--- src/rtl/reg_access_arb.sv ---
// reg_access_arb
//   Round-robin arbiter that shares one simple register-access bus between
//   NUM_REQ requesters. One access is in flight at a time. The winner's fields
//   are latched at grant, a one-cycle strobe is issued, read data is captured
//   RD_LAT cycles after the read strobe, and a one-cycle ack goes back to the
//   granted requester.
//
// Ports
//   s_axi_aclk, s_axi_areset : clock, synchronous active-high reset
//   req_valid/req_wr         : per-requester request and direction (1=write)
//   req_addr/wdata/wstrb     : packed per-requester fields, requester i at slice i
//   req_ack                  : one-cycle completion pulse to the granted requester
//   req_grant                : one-hot grant, high from ISSUE through ACK
//   req_rdata                : read data, valid with req_ack of a read
//   busy                     : arbiter not idle
//   reg_wr_en/reg_rd_en      : one-cycle strobes to the register file
//   reg_addr/wdata/wstrb     : latched access fields, held between accesses
//   reg_rdata                : read data from the register file
module reg_access_arb #(
    parameter int NUM_REQ    = 2,
    parameter int ADDR_WIDTH = 32,
    parameter int DATA_WIDTH = 32,
    parameter int RD_LAT     = 1
) (
    input  logic                             s_axi_aclk,
    input  logic                             s_axi_areset,
    input  logic [NUM_REQ-1:0]               req_valid,
    input  logic [NUM_REQ-1:0]               req_wr,
    input  logic [NUM_REQ*ADDR_WIDTH-1:0]    req_addr,
    input  logic [NUM_REQ*DATA_WIDTH-1:0]    req_wdata,
    input  logic [NUM_REQ*DATA_WIDTH/8-1:0]  req_wstrb,
    output logic [NUM_REQ-1:0]               req_ack,
    output logic [NUM_REQ-1:0]               req_grant,
    output logic [DATA_WIDTH-1:0]            req_rdata,
    output logic                             busy,
    output logic                             reg_wr_en,
    output logic                             reg_rd_en,
    output logic [ADDR_WIDTH-1:0]            reg_addr,
    output logic [DATA_WIDTH-1:0]            reg_wdata,
    output logic [DATA_WIDTH/8-1:0]          reg_wstrb,
    input  logic [DATA_WIDTH-1:0]            reg_rdata
);

    localparam int unsigned N      = NUM_REQ;
    localparam int          RR_W   = $clog2(NUM_REQ);
    localparam int          STRB_W = DATA_WIDTH / 8;
    localparam int          CNT_W  = 4;

    typedef enum logic [1:0] {
        IDLE,
        ISSUE,
        WAIT,
        ACK
    } state_e;

    state_e                state_q, state_d;
    logic [RR_W-1:0]       rr_q, rr_d;
    logic [CNT_W-1:0]      cnt_q, cnt_d;
    logic                  wr_q, wr_d;
    logic [NUM_REQ-1:0]    grant_q, grant_d;
    logic [NUM_REQ-1:0]    ack_q, ack_d;
    logic [DATA_WIDTH-1:0] rdata_q, rdata_d;
    logic                  busy_q, busy_d;
    logic                  wr_en_q, wr_en_d;
    logic                  rd_en_q, rd_en_d;
    logic [ADDR_WIDTH-1:0] addr_q, addr_d;
    logic [DATA_WIDTH-1:0] wdata_q, wdata_d;
    logic [STRB_W-1:0]     wstrb_q, wstrb_d;

    logic [ADDR_WIDTH-1:0] addr_arr  [NUM_REQ];
    logic [DATA_WIDTH-1:0] wdata_arr [NUM_REQ];
    logic [STRB_W-1:0]     wstrb_arr [NUM_REQ];

    logic [RR_W-1:0]       winner;
    logic [RR_W-1:0]       cand;
    logic                  found;

    always_comb begin
        for (int unsigned i = 0; i < N; i++) begin
            addr_arr[i]  = req_addr[i*ADDR_WIDTH +: ADDR_WIDTH];
            wdata_arr[i] = req_wdata[i*DATA_WIDTH +: DATA_WIDTH];
            wstrb_arr[i] = req_wstrb[i*STRB_W +: STRB_W];
        end
    end

    // Search starts one past the last winner, so the last winner has the
    // lowest priority next time round.
    always_comb begin
        winner = '0;
        cand   = '0;
        found  = 1'b0;
        for (int unsigned off = 1; off <= N; off++) begin
            cand = RR_W'((32'(rr_q) + off) % N);
            if (!found && req_valid[cand]) begin
                found  = 1'b1;
                winner = cand;
            end
        end
    end

    always_comb begin
        state_d = state_q;
        rr_d    = rr_q;
        cnt_d   = cnt_q;
        wr_d    = wr_q;
        grant_d = grant_q;
        ack_d   = '0;
        rdata_d = rdata_q;
        wr_en_d = 1'b0;
        rd_en_d = 1'b0;
        addr_d  = addr_q;
        wdata_d = wdata_q;
        wstrb_d = wstrb_q;

        case (state_q)
            IDLE: begin
                if (found) begin
                    addr_d          = addr_arr[winner];
                    wdata_d         = wdata_arr[winner];
                    wstrb_d         = wstrb_arr[winner];
                    wr_d            = req_wr[winner];
                    grant_d         = '0;
                    grant_d[winner] = 1'b1;
                    rr_d            = winner;
                    // Strobes are registered so they line up with ISSUE.
                    wr_en_d         = req_wr[winner];
                    rd_en_d         = !req_wr[winner];
                    state_d         = ISSUE;
                end
            end
            ISSUE: begin
                if (wr_q) begin
                    ack_d   = grant_q;
                    state_d = ACK;
                end else begin
                    cnt_d   = CNT_W'(RD_LAT - 1);
                    state_d = WAIT;
                end
            end
            WAIT: begin
                if (cnt_q != '0) begin
                    cnt_d = cnt_q - 1'b1;
                end else begin
                    rdata_d = reg_rdata;
                    ack_d   = grant_q;
                    state_d = ACK;
                end
            end
            ACK: begin
                grant_d = '0;
                state_d = IDLE;
            end
            default: state_d = IDLE;
        endcase

        busy_d = (state_d != IDLE);
    end

    always_ff @(posedge s_axi_aclk) begin
        if (s_axi_areset) begin
            state_q <= IDLE;
            rr_q    <= RR_W'(NUM_REQ - 1);
            cnt_q   <= '0;
            wr_q    <= 1'b0;
            grant_q <= '0;
            ack_q   <= '0;
            rdata_q <= '0;
            busy_q  <= 1'b0;
            wr_en_q <= 1'b0;
            rd_en_q <= 1'b0;
            addr_q  <= '0;
            wdata_q <= '0;
            wstrb_q <= '0;
        end else begin
            state_q <= state_d;
            rr_q    <= rr_d;
            cnt_q   <= cnt_d;
            wr_q    <= wr_d;
            grant_q <= grant_d;
            ack_q   <= ack_d;
            rdata_q <= rdata_d;
            busy_q  <= busy_d;
            wr_en_q <= wr_en_d;
            rd_en_q <= rd_en_d;
            addr_q  <= addr_d;
            wdata_q <= wdata_d;
            wstrb_q <= wstrb_d;
        end
    end

    assign req_ack   = ack_q;
    assign req_grant = grant_q;
    assign req_rdata = rdata_q;
    assign busy      = busy_q;
    assign reg_wr_en = wr_en_q;
    assign reg_rd_en = rd_en_q;
    assign reg_addr  = addr_q;
    assign reg_wdata = wdata_q;
    assign reg_wstrb = wstrb_q;

endmodule
--- config.mk ---
export PLATFORM = ihp-sg13g2
export DESIGN_NAME = reg_access_arb
export DESIGN_NICKNAME = d
export VERILOG_FILES = /design/src/rtl/reg_access_arb.sv
export SDC_FILE = /design/constraint.sdc
export NUM_CORES = 1
export LEC_CHECK = 0
export BUFFER_PORTS_ARGS = -buffer_cell sg13g2_buf_4
export CAP_MARGIN = 20
export CORE_ASPECT_RATIO = 0.8
export CORE_MARGIN = 20
export CORE_UTILIZATION = 30
export CTS_CLUSTER_DIAMETER = 30
export CTS_CLUSTER_SIZE = 7
export DETAILED_ROUTE_END_ITERATION = 12
export PLACE_DENSITY = 0.57
export SLEW_MARGIN = 20
export SYNTH_ARGS = -nofsm -noshare
export SYNTH_HDL_FRONTEND = slang
export SYNTH_SLANG_ARGS = --single-unit
--- constraint.sdc ---
create_clock -name s_axi_aclk -period 1.3 [get_ports s_axi_aclk]
set_input_delay 0.13 -clock s_axi_aclk [delete_from_list [all_inputs] [get_ports s_axi_aclk]]
set_output_delay 0.13 -clock s_axi_aclk [all_outputs]
set_load 0.1 [all_outputs]
==> metrics.md, run 1 <==
| Metric | Value |
|---|---|
| Syn avg cell area | `approximately 18 um2` |
| Slew margin rel. | `0.9269` |
| Tcrit/Tclk final | `0.9397` |
| Sw frac | `0.2653` |
| Most used DFF post-synth | `dfrbpq_1` |
| DR pass1 iterations | `6` |
| CTS Buffer Depth | `3` |
| Max-slew violations | `0` |
| WHS Path Cells | `3` |
| H-Tree Depth | `5` |
| Comb power frac | `0.240` |
| Arrival time at the worst endpoint | `about 1.5 ns` |
| Global Route Usage Sum | `0.09436` |
| DRC Markers | `0` |
| Crit-path max FO | `8` |
| Yosys top cell area share | `0.6073` |
| Synthesized flop and latch total | `115` |
| Ys Warns | `1` |
| Total I/O pin count | `281` |
| Share of cells above drive strength 1 | `0.3094` |
| Cts bufs inserted | `49` |
| Final nets | `1,333` |
| Mapped Cells | `between 500 and 600` |
| R2R depth | `6` |
| Starting DRT DRC Count | `379` |
| GR Overflow Total | `0` |
| Leakage power of the design | `899.8 nW` |
| Syn Std Cell Area | `9279 um2` |
| First-pass GRT wire length | `49,400 um` |
| Hold crit path type | `primary input to flip-flop` |
| Routed Antenna Nets | `0` |
| Kind of critical path | `flip-flop to flip-flop` |
| Outcome | `finished with violations` |
| Ant diodes | `0` |
| P&R area growth vs syn | `101.0%` |
| Clock sink count | `115` |
| Final setup violation count | `0` |
| Clock power share | `0.367` |
| Sequential area share after synthesis | `0.6073` |
| Overall Power | `13.93 mW` |
| Starting Density | `0.3126` |
| Clock-pin slew on the worst setup and hold paths | `0.02 ns` |
| Max Cap Viol | `0` |
| Worst setup SP type | `flip-flop` |
| Clk root buf | `buf_8` |
| Final Hold Viols | `0` |
| Max-fanout violation count | `1` |
| Switching Power | `about 3.7 mW` |
| CTS tree | `done` |
| Finished Cell Area | `around 19,000 um2` |
| CP Capture Type | `flip-flop` |
| Area contributors post-synth | `dfrbpq_1, nand2_1, a21oi_1, a22oi_1, buf_8` |
| Core Area | `a little under 30,000 um2` |
| GP Congestion | `around 0.57` |
| DP HPWL | `~25,000 um` |
| Clock skew after layout | `0.008175 ns` |
| Detailed-route via count | `5,951` |
| Placed Cells | `around 940` |
| Vias in the first global route | `about 6,400` |
| Pwr dens | `747.0 nW/um2` |
| Tap cells | `0` |
| Setup TNS | `0 ns` |
| Die ar. | `46,690 um2` |
| Worst EP required | `about 1.5 ns` |
| FP Rows | `40` |
| Register share of total power | `0.393` |
| Area leader, netlist | `dfrbpq_1` |
| IO buf count | `280` |
| Core Util, Final | `0.6283` |
| Minimum clock period | `~1.2 ns` |
| Worst slew pin tran | `0.1833 ns` |
| Die Height | `~200 um` |
| Non-filler instance count after layout | `1,170` |
| Drt total wl | `33,200 um` |
| DR vias/cell | `~5.1` |
| Clock insertion delay at the later pin of the skew report | `between 0.3 and 0.4 ns` |
| Peak supply drop | `20.60 mV` |
| FMAX | `slightly above 800 MHz` |
| Initial antenna violation count | `0` |
| Failing checks | `max-fanout violations` |
| P_int | `approximately 10 mW` |
| Wirelength per Cell | `28.37 um` |
| Largest net degree at the start of global routing | `17` |
| Die width | `between 200 and 250 um` |
| Placement Cell Area | `between 10,000 and 15,000 um2` |
| Yosys cell types | `26` |
[what timing repair did]
item / CTS / global route
resized for setup: 0 / 2
setup buffers: 0 / 2
endpoints found under the setup margin: 0 / 14
endpoints found under the hold margin: 105 / 1
hold buffers: 162 / 1
[routing by layer]
metal | vias to the layer above | GRT usage | routed length (um)
Metal1 | 3100 | - | -
Metal2 | 2725 | 0.2545 | 19250
Metal3 | 124 | 0.1326 | 12900
Metal4 | 2 | 0.003253 | 1036
Metal5 | - | 0 | 10
[cells in the final DEF (no fill, tap or decap)]
cell and instances:
a21oi_1 108, a221oi_1 1, a22oi_1 68, and2_1 5, and3_1 3, and3_2 1
buf_1 48, buf_16 16, buf_2 17, buf_4 288, buf_8 37, dfrbpq_1 115
dlygate4sd3_1 163, inv_1 15, mux2_1 1, nand2_1 137, nand2b_1 5, nand2b_2 1
nand3_1 5, nand3b_1 2, nor2_1 6, nor2_2 1, nor2b_1 1, nor3_1 2
nor3_2 1, nor4_1 3, o21ai_1 3, or3_1 2, tiehi 115
[sequential cells by signal (all words and copies together) (netlist names)]
register	flops
reg_wstrb	4
reg_wr_en	1
rr_q	1
reg_wdata	32
reg_rd_en	1
req_rdata	32
req_ack	2
cnt_q	4
state_q	2
wr_q	1
req_grant	2
reg_addr	32
busy	1
[power by group through the flow]
stage / Sequential, mW / Clock (mW) / Combinational, mW
global placement: 5.50 / 0 / 2.97
floorplan: 6.67 / 0 / 0.726
detailed placement: 5.50 / 0 / 2.99
CTS: 5.47 / 5.16 / 3.32
global route: 5.50 / 5.38 / 3.52
finish: 5.47 / 5.12 / 3.34
[worst paths after layout]
check / endpoint / startpoint / slack [ns]
hold / removal: reg_wdata[16] / req_wdata[48] / 0.01
hold reg to reg: cnt_q[3] / cnt_q[3] / 0.29
setup / recovery: reg_addr[1] / state_q[1] / 0.08
setup reg to reg: reg_addr[1] / state_q[1] / 0.08
[critical path, stage by stage (launching register included)]
cell and delay [ns]:
dfrbpq_1 0.22, nor2_2 0.14, and3_1 0.18, buf_1 0.17
buf_2 0.17, a22oi_1 0.10, a21oi_1 0.10
[cells by family (layout without fill, tap and decap cells)]
group,after synthesis,after routing,synth area share
buf+inv,45,584,0.05183
simple gates,175,175,0.1485
compound gates,180,180,0.1896
other cells,1,115,0.0007824
mux,1,1,0.001956
flops,115,115,0.6073
[Yosys cell counts, types with 2 or more instances]
master and number:
nor4_1 3, a22oi_1 68, inv_1 2, nor2_1 6
buf_1 18, nand3b_1 2, buf_4 2, nand2_1 137
nor3_1 2, buf_8 7, and2_1 5, and3_1 4
a21oi_1 108, dfrbpq_1 115, or3_1 2, nand3_1 5
nand2b_1 5, o21ai_1 3, buf_2 16
[area by class of cell]
type / instances / area, um2
flip-flops and latches: 115 / 5634
clock inverters: 13 / 70.76
inverters: 2 / 10.89
fillers: 1417 / 11030
repair buffers: 520 / 7439
tie cells: 115 / 834.6
clock buffers: 49 / 1504
multi-input cells: 356 / 3157
[per-stage QoR]
stage,worst slack (ns),hold WS (ns)
floorplan,0.3058,0.2358
global placement,0.1142,0.2812
detailed placement,0.06298,0.2840
CTS,0.05169,0.00006575
global route,-0.00003131,0.01335
finish,0.07844,0.01140
Note: power is estimated with default switching activity, not from simulation.
==> inputs of run 2 (changes only) <==
CORE_ASPECT_RATIO = 1.25   (was 0.8)
==> metrics.md, run 2 (synthesis results as in run 1) <==
| Metric | Value |
|---|---|
| Outcome | `finished with violations` |
| Failing checks | `max-fanout violations` |
| Routed Antenna Nets | `0 (unchanged)` |
| Clk root buf | `buf_8` |
| Commonest non-fill, non-tap cell in the layout | `buf_4` |
| Slew margin rel. | `0.9142 (-0.01264)` |
| Total I/O pin count | `281 (unchanged)` |
| Ant diodes | `0 (unchanged)` |
| Footprint of the multi-input gates | `3162 um2 (+0.17%)` |
| Final Hold Viols | `0 (unchanged)` |
| Hold crit path type | `primary input to flip-flop` |
| DR pass1 iterations | `4 (-2)` |
| Worst setup endpoint | `reg_addr[7]` |
| Clock-pin slew on the worst setup and hold paths | `0.02 ns (about the same)` |
| Wirelength per Cell | `28.57 um (+0.70%)` |
| Kind of critical path | `flip-flop to flip-flop` |
| Initial antenna violation count | `0 (unchanged)` |
| WHS | `0.02070 ns (+0.009298 ns)` |
| FMAX | `829.5 MHz (+1.3%)` |
| Share of cells above drive strength 1 | `0.3020 (-0.007354)` |
| Tcrit/Tclk final | `0.9273 (-0.01232)` |
| Setup TNS | `0 ns (unchanged)` |
| Fillers | `1,472 (+3.9%)` |
| Drt total wl | `33,490 um (+0.87%)` |
| Slowest-stage cell, CP | `dfrbpq_1` |
| Critical Path Most Common Cell | `buf_1` |
| Max-fanout violation count | `1 (unchanged)` |
| Core Area | `30,260 um2 (+1.9%)` |
| First-pass GRT wire length | `49,590 um (+0.38%)` |
| Final nets | `1,335 (+0.15%)` |
| Leading cell types in the layout, fill and taps excluded | `buf_4, dlygate4sd3_1, nand2_1` |
| FF+latch area | `5634 um2 (unchanged)` |
| Global Route Usage Sum | `0.09609 (+0.001727)` |
| R2R depth | `6 (unchanged)` |
| Arrival time at the worst endpoint | `1.44 ns (about the same)` |
| Starting DRT DRC Count | `260 (-31%)` |
| Detailed-route via count | `5,977 (+0.44%)` |
| FP Rows | `51 (+28%)` |
| Cts bufs inserted | `49 (unchanged)` |
| Clock insertion delay at the later pin of the skew report | `0.36 ns (about the same)` |
| Largest net degree at the start of global routing | `17 (unchanged)` |
| Crit-path max FO | `7 (-1)` |
| Minimum clock period | `1.206 ns (-0.01602 ns)` |
| GR Overflow Total | `0 (unchanged)` |
| DR vias/cell | `5.100 (+0.27%)` |
| R2R Setup Slk | `0.09 ns (+0.02 ns)` |
| CP Capture Type | `flip-flop` |
| Final setup violation count | `0 (unchanged)` |
| Tap cells | `0 (unchanged)` |
| Leakage power of the design | `927.5 nW (+3.1%)` |
| End of the worst register-to-register path | `reg_addr[7]` |
| CTS Buffer Depth | `3 (unchanged)` |
| DP HPWL | `24,240 um (-2.5%)` |
| Reg-to-reg startpoint | `state_q[1]` |
| P&R area growth vs syn | `101.7%` |
| Post-CTS setup buffer count | `0 (unchanged)` |
| Die width | `197.3 um (-17%)` |
| Max-slew violations | `0 (unchanged)` |
| Pwr dens | `744.3 nW/um2 (-0.37%)` |
| CTS tree | `done` |
| IO buf count | `280 (unchanged)` |
| GP Congestion | `0.6234 (+8.8%)` |
| H-Tree Depth | `5 (unchanged)` |
| Worst EP required | `1.53 ns (about the same)` |
| Max Cap Viol | `0 (unchanged)` |
| Vias in the first global route | `6,501 (+1.1%)` |
| Worst Setup SP | `state_q[1]` |
| DRC Markers | `0 (unchanged)` |
| CP Cell Sequence | `nor2_2, nand2b_2, buf_1, buf_1, a22oi_1, a21oi_1` |
| CP peak stage delay | `0.22 ns (about the same)` |
| Starting Density | `0.3066 (-0.005942)` |
| Peak supply drop | `10.95 mV (-47%)` |
| Worst setup SP type | `flip-flop` |
| Die Height | `236.6 um (+20%)` |
| Unrepaired setup endpoints after global routing | `false` |
| Die ar. | `46,690 um2 (unchanged)` |
| Clock sink count | `115 (unchanged)` |
| Worst slew pin tran | `0.2150 ns (+0.03170 ns)` |
| Clock skew after layout | `0.005365 ns (-0.002810 ns)` |
## run 2: cell count changes in the layout (fill, tap and decap cells not counted)
| cell | delta |
|---|---|
| and3_1 | -1 |
| and3_2 | +1 |
| buf_1 | +6 |
| buf_2 | -8 |
| buf_4 | -4 |
| buf_8 | +2 |
| dlygate4sd3_1 | +6 |
| nand2b_1 | -1 |
| nand2b_2 | +1 |
## run 2: metrics by stage
step,worst slack [ns],power [mW],area (um2),util,instances
6_report,0.09446,13.93,18710,0.6185,1172
5_1_grt,0.0007350,14.41,18710,0.6185,1172
4_1_cts,0.02508,13.97,18710,0.6183,1172
3_5_place_dp,0.03470,8.469,14370,0.4750,941
3_3_place_gp,0.06268,8.456,14370,0.4750,941
2_1_floorplan,0.3058,7.396,10110,-,631
## run 2: per-layer routing
layer / vias to the layer above / wire [um] / track usage
Metal5: - / 0 / 0
Metal4: 0 / 982 / 0.004537
Metal3: 103 / 14590 / 0.1465
Metal2: 2760 / 17920 / 0.2458
Metal1: 3114 / - / -
## run 2: area by class of cell
cell class / instances / share of cell area
Timing Repair Buffer: 522 / 0.4006
Sequential cell: 115 / 0.3010
Multi-Input combinational cell: 356 / 0.1690
Clock buffer: 49 / 0.08038
Tie cell: 115 / 0.04460
Clock inverter: 13 / 0.003781
Inverter: 2 / 0.0005817
## run 2: worst min path at each step
stage	cells past startpoint	startpoint	to	slack, ns
6_report	3	req_addr[48]	reg_addr[16]	0.02
5_1_grt	3	req_addr[48]	reg_addr[16]	0.01
4_1_cts	3	req_addr[48]	reg_addr[16]	0.008
3_5_place_dp	2	req_rdata[24]	req_rdata[24]	0.29
3_3_place_gp	2	req_rdata[31]	req_rdata[31]	0.29
2_1_floorplan	2	req_addr[0]	reg_addr[0]	0.24
## run 2: repair_timing
item                                    CTS  global route
hold buffers                            169             0
endpoints found under the setup margin    0            31
gates resized for setup                   0             3
endpoints found under the hold margin   102             0
## run 2: report_power, final
part / switching, mW / total (mW) / internal, mW
sequential: 0.158 / 5.47 / 5.31
clock: 1.45 / 5.12 / 3.67
combinational: 2.09 / 3.34 / 1.24
## run 2: critical path, delay by kind of cell, from the launching register on
| kind | cells | cell delay [ns] |
|---|---|---|
| buffers and inverters | 2 | 0.33 |
| and+or+nand+nor | 2 | 0.27 |
| AOI/OAI and AO/OA | 2 | 0.26 |
| DFF | 1 | 0.22 |
==> inputs of run 3 (changes only) <==
ABC_AREA = 1   (was unset)
PLACE_DENSITY = 0.55   (was 0.57)
==> metrics.md, run 3 <==
| Metric | Value |
|---|---|
| Top-count cell post-synth | `nand2_1` |
| Synthesized flop and latch total | `115 (unchanged)` |
| Max Cap Viol | `0 (unchanged)` |
| Yosys top cell area share | `0.5273 (-0.07998)` |
| P&R area growth vs syn | `67.54%` |
| Commonest non-fill, non-tap cell in the layout | `buf_4` |
| Clock insertion delay at the later pin of the skew report | `0.37 ns (about the same)` |
| DRC Markers | `0 (unchanged)` |
| Clock-pin slew on the worst setup and hold paths | `0.03 ns (about the same)` |
| IO buf count | `280 (unchanged)` |
| Global Route Usage Sum | `0.07709 (-0.01899)` |
| Cts bufs inserted | `49 (unchanged)` |
| Final Hold Viols | `0 (unchanged)` |
| Most used DFF post-synth | `dfrbpq_1` |
| Crit-path max FO | `8 (+1)` |
| Tcrit/Tclk final | `0.8813 (-0.04606)` |
| Pwr dens | `798.7 nW/um2 (+7.3%)` |
| H-Tree Depth | `5 (unchanged)` |
| Overall Power | `14.30 mW (+2.6%)` |
| FP Rows | `55 (+7.8%)` |
| Syn avg cell area | `14.53 um2 (-19%)` |
| Critical Path Most Common Cell | `nand2_1` |
| Mapped Cells | `735 (+42%)` |
| Total I/O pin count | `281 (unchanged)` |
| Die Height | `251.0 um (+6.1%)` |
| Syn Std Cell Area | `10,680 um2 (+15%)` |
| Final nets | `1,428 (+7.0%)` |
| Post-CTS setup buffer count | `0 (unchanged)` |
| CP Capture Type | `flip-flop` |
| Leading cell types in the layout, fill and taps excluded | `buf_4, nand2_1, inv_1` |
| Slew margin rel. | `0.9139 (about the same)` |
| Clock sink count | `115 (unchanged)` |
| Peak supply drop | `11.70 mV (+6.9%)` |
| Ant diodes | `0 (unchanged)` |
| Routed Antenna Nets | `0 (unchanged)` |
| Fillers | `2,049 (+39%)` |
| Starting Density | `0.3050 (-0.001651)` |
| Clock skew after layout | `0.004562 ns (-0.0008028 ns)` |
| CTS tree | `done` |
| Slowest-stage cell, CP | `dfrbpq_1` |
| Clk root buf | `buf_8` |
| Area contributors post-synth | `dfrbpq_1, nand2_1, a21oi_1, o21ai_1, inv_1` |
| DP HPWL | `24,130 um (-0.47%)` |
| Starting DRT DRC Count | `188 (-28%)` |
| Die ar. | `52,400 um2 (+12%)` |
| CP peak stage delay | `0.18 ns (-0.04 ns)` |
| Die width | `208.8 um (+5.8%)` |
| Worst setup SP type | `flip-flop` |
| Core Area | `35,030 um2 (+16%)` |
| Setup TNS | `0 ns (unchanged)` |
| Sequential area share after synthesis | `0.5273 (-0.07998)` |
| Wirelength per Cell | `23.63 um (-17%)` |
| Arrival time at the worst endpoint | `1.38 ns (-0.06 ns)` |
| Vias in the first global route | `6,484 (-0.26%)` |
| DR vias/cell | `4.693 (-8.0%)` |
| Area leader, netlist | `dfrbpq_1` |
| Drt total wl | `29,890 um (-11%)` |
| Max-fanout violation count | `1 (unchanged)` |
| DR pass1 iterations | `4 (unchanged)` |
| Yosys cell types | `19 (-27%)` |
| Kind of critical path | `flip-flop to flip-flop` |
| CP Cell Sequence | `nand2_1, nand2_1, buf_8, buf_2, buf_2, o21ai_1, nand2_1, a21oi_1` |
| Max-slew violations | `0 (unchanged)` |
| Ys Warns | `1 (unchanged)` |
| Core Util, Final | `0.5110 (-0.1074)` |
| Unrepaired setup endpoints after global routing | `false` |
| Share of cells above drive strength 1 | `0.2870 (-0.01509)` |
| Worst slew pin tran | `0.2158 ns (+0.0007763 ns)` |
| Failing checks | `max-fanout violations` |
| CTS Buffer Depth | `3 (unchanged)` |
| Minimum clock period | `1.146 ns (-0.05987 ns)` |
| Synth cell count leaders | `nand2_1, dfrbpq_1, inv_1` |
| Post-CTS resize count | `0 (unchanged)` |
| Worst EP required | `1.54 ns (about the same)` |
| Final setup violation count | `0 (unchanged)` |
| Outcome | `finished with violations` |
| Largest net degree at the start of global routing | `17 (unchanged)` |
| GR Overflow Total | `0 (unchanged)` |
| Hold crit path type | `primary input to flip-flop` |
| Leakage power of the design | `1220 nW (+32%)` |
| Initial antenna violation count | `0 (unchanged)` |
| Tap cells | `0 (unchanged)` |
| First-pass GRT wire length | `44,960 um (-9.3%)` |
| GP Congestion | `0.5842 (-6.3%)` |
| FMAX | `872.9 MHz (+5.2%)` |
| Detailed-route via count | `5,937 (-0.67%)` |
-- run 3: cell count changes in the layout (fill, tap and decap cells not counted), moves of 5 or more --
cell / previous run / this run
o21ai_1: 3 / 104
inv_1: 15 / 121
buf_2: 9 / 16
buf_1: 54 / 59
nand2_1: 137 / 223
dlygate4sd3_1: 169 / 37
a22oi_1: 68 / 0
and2_1: 5 / 0
-- run 3: repair_timing --
item                                    4_1_cts  5_1_grt
endpoints found under the hold margin        36        0
endpoints found under the setup margin        0        0
hold buffers                                 37        0
-- run 3: final cells by class --
type,instances,area [um2],share of cell area
Sequential cell,115,5634,0.3147
Timing Repair Buffer,405,5485,0.3064
Multi-Input combinational cell,459,3776,0.2109
Clock buffer,49,1504,0.08403
Tie cell,115,834.6,0.04663
Inverter,109,595.1,0.03325
Clock inverter,13,70.76,0.003953
-- run 3: worst paths after layout --
kind                                       to  cells after the start  slack, ns     startpoint
worst max-delay path             reg_addr[28]                      8       0.15           rr_q
worst min-delay path              reg_addr[0]                      5       0.02    req_addr[0]
worst max register to register   reg_addr[28]                      8       0.15           rr_q
worst min register to register  req_rdata[17]                      2       0.29  req_rdata[17]
-- run 3: report_power, final --
group | switching (mW) | total, mW | internal, mW
Clock | 1.46 | 5.13 | 3.67
Combinational | 2.40 | 3.58 | 1.18
Sequential | 0.170 | 5.59 | 5.42
-- run 3: cell families after synthesis --
kind of cell,count (synthesis),synth area share
and+or+nand+nor,249,0.1751
other,1,0.0006793
buffers and inverters,160,0.1185
DFF,115,0.5273
AOI/OAI and AO/OA,210,0.1783
-- run 3: layer usage --
layer / GRT usage / share of wire / vias up / wire length [um]
Metal3: 0.1280 / 0.46 / 40 / 13790
Metal4: 0.0006766 / 0.012 / 0 / 363
Metal1: - / - / 3332 / -
Metal2: 0.1851 / 0.53 / 2565 / 15740
Metal5: 0 / 0 / - / 0
-- run 3: stage by stage --
stage               hold slack (ns)  cell area, um2  setup slack [ns]  std cells
CTS                        0.002949           17900            0.1322       1265
global route               0.002460           17900           0.03021       1265
detailed placement           0.2815           15720            0.1457       1166
global placement             0.2771           15720            0.1384       1166
floorplan                    0.2008           11510            0.4553        849
finish                      0.02041           17900            0.1543       1265
-- run 3: worst max-delay path, delay by kind of cell, from the launching register on --
| family | cells | cell delay, ns |
|---|---|---|
| buffers and inverters | 3 | 0.37 |
| AND/OR/NAND/NOR | 3 | 0.27 |
| AO/OA/AOI/OAI | 2 | 0.20 |
| flip-flops | 1 | 0.18 |
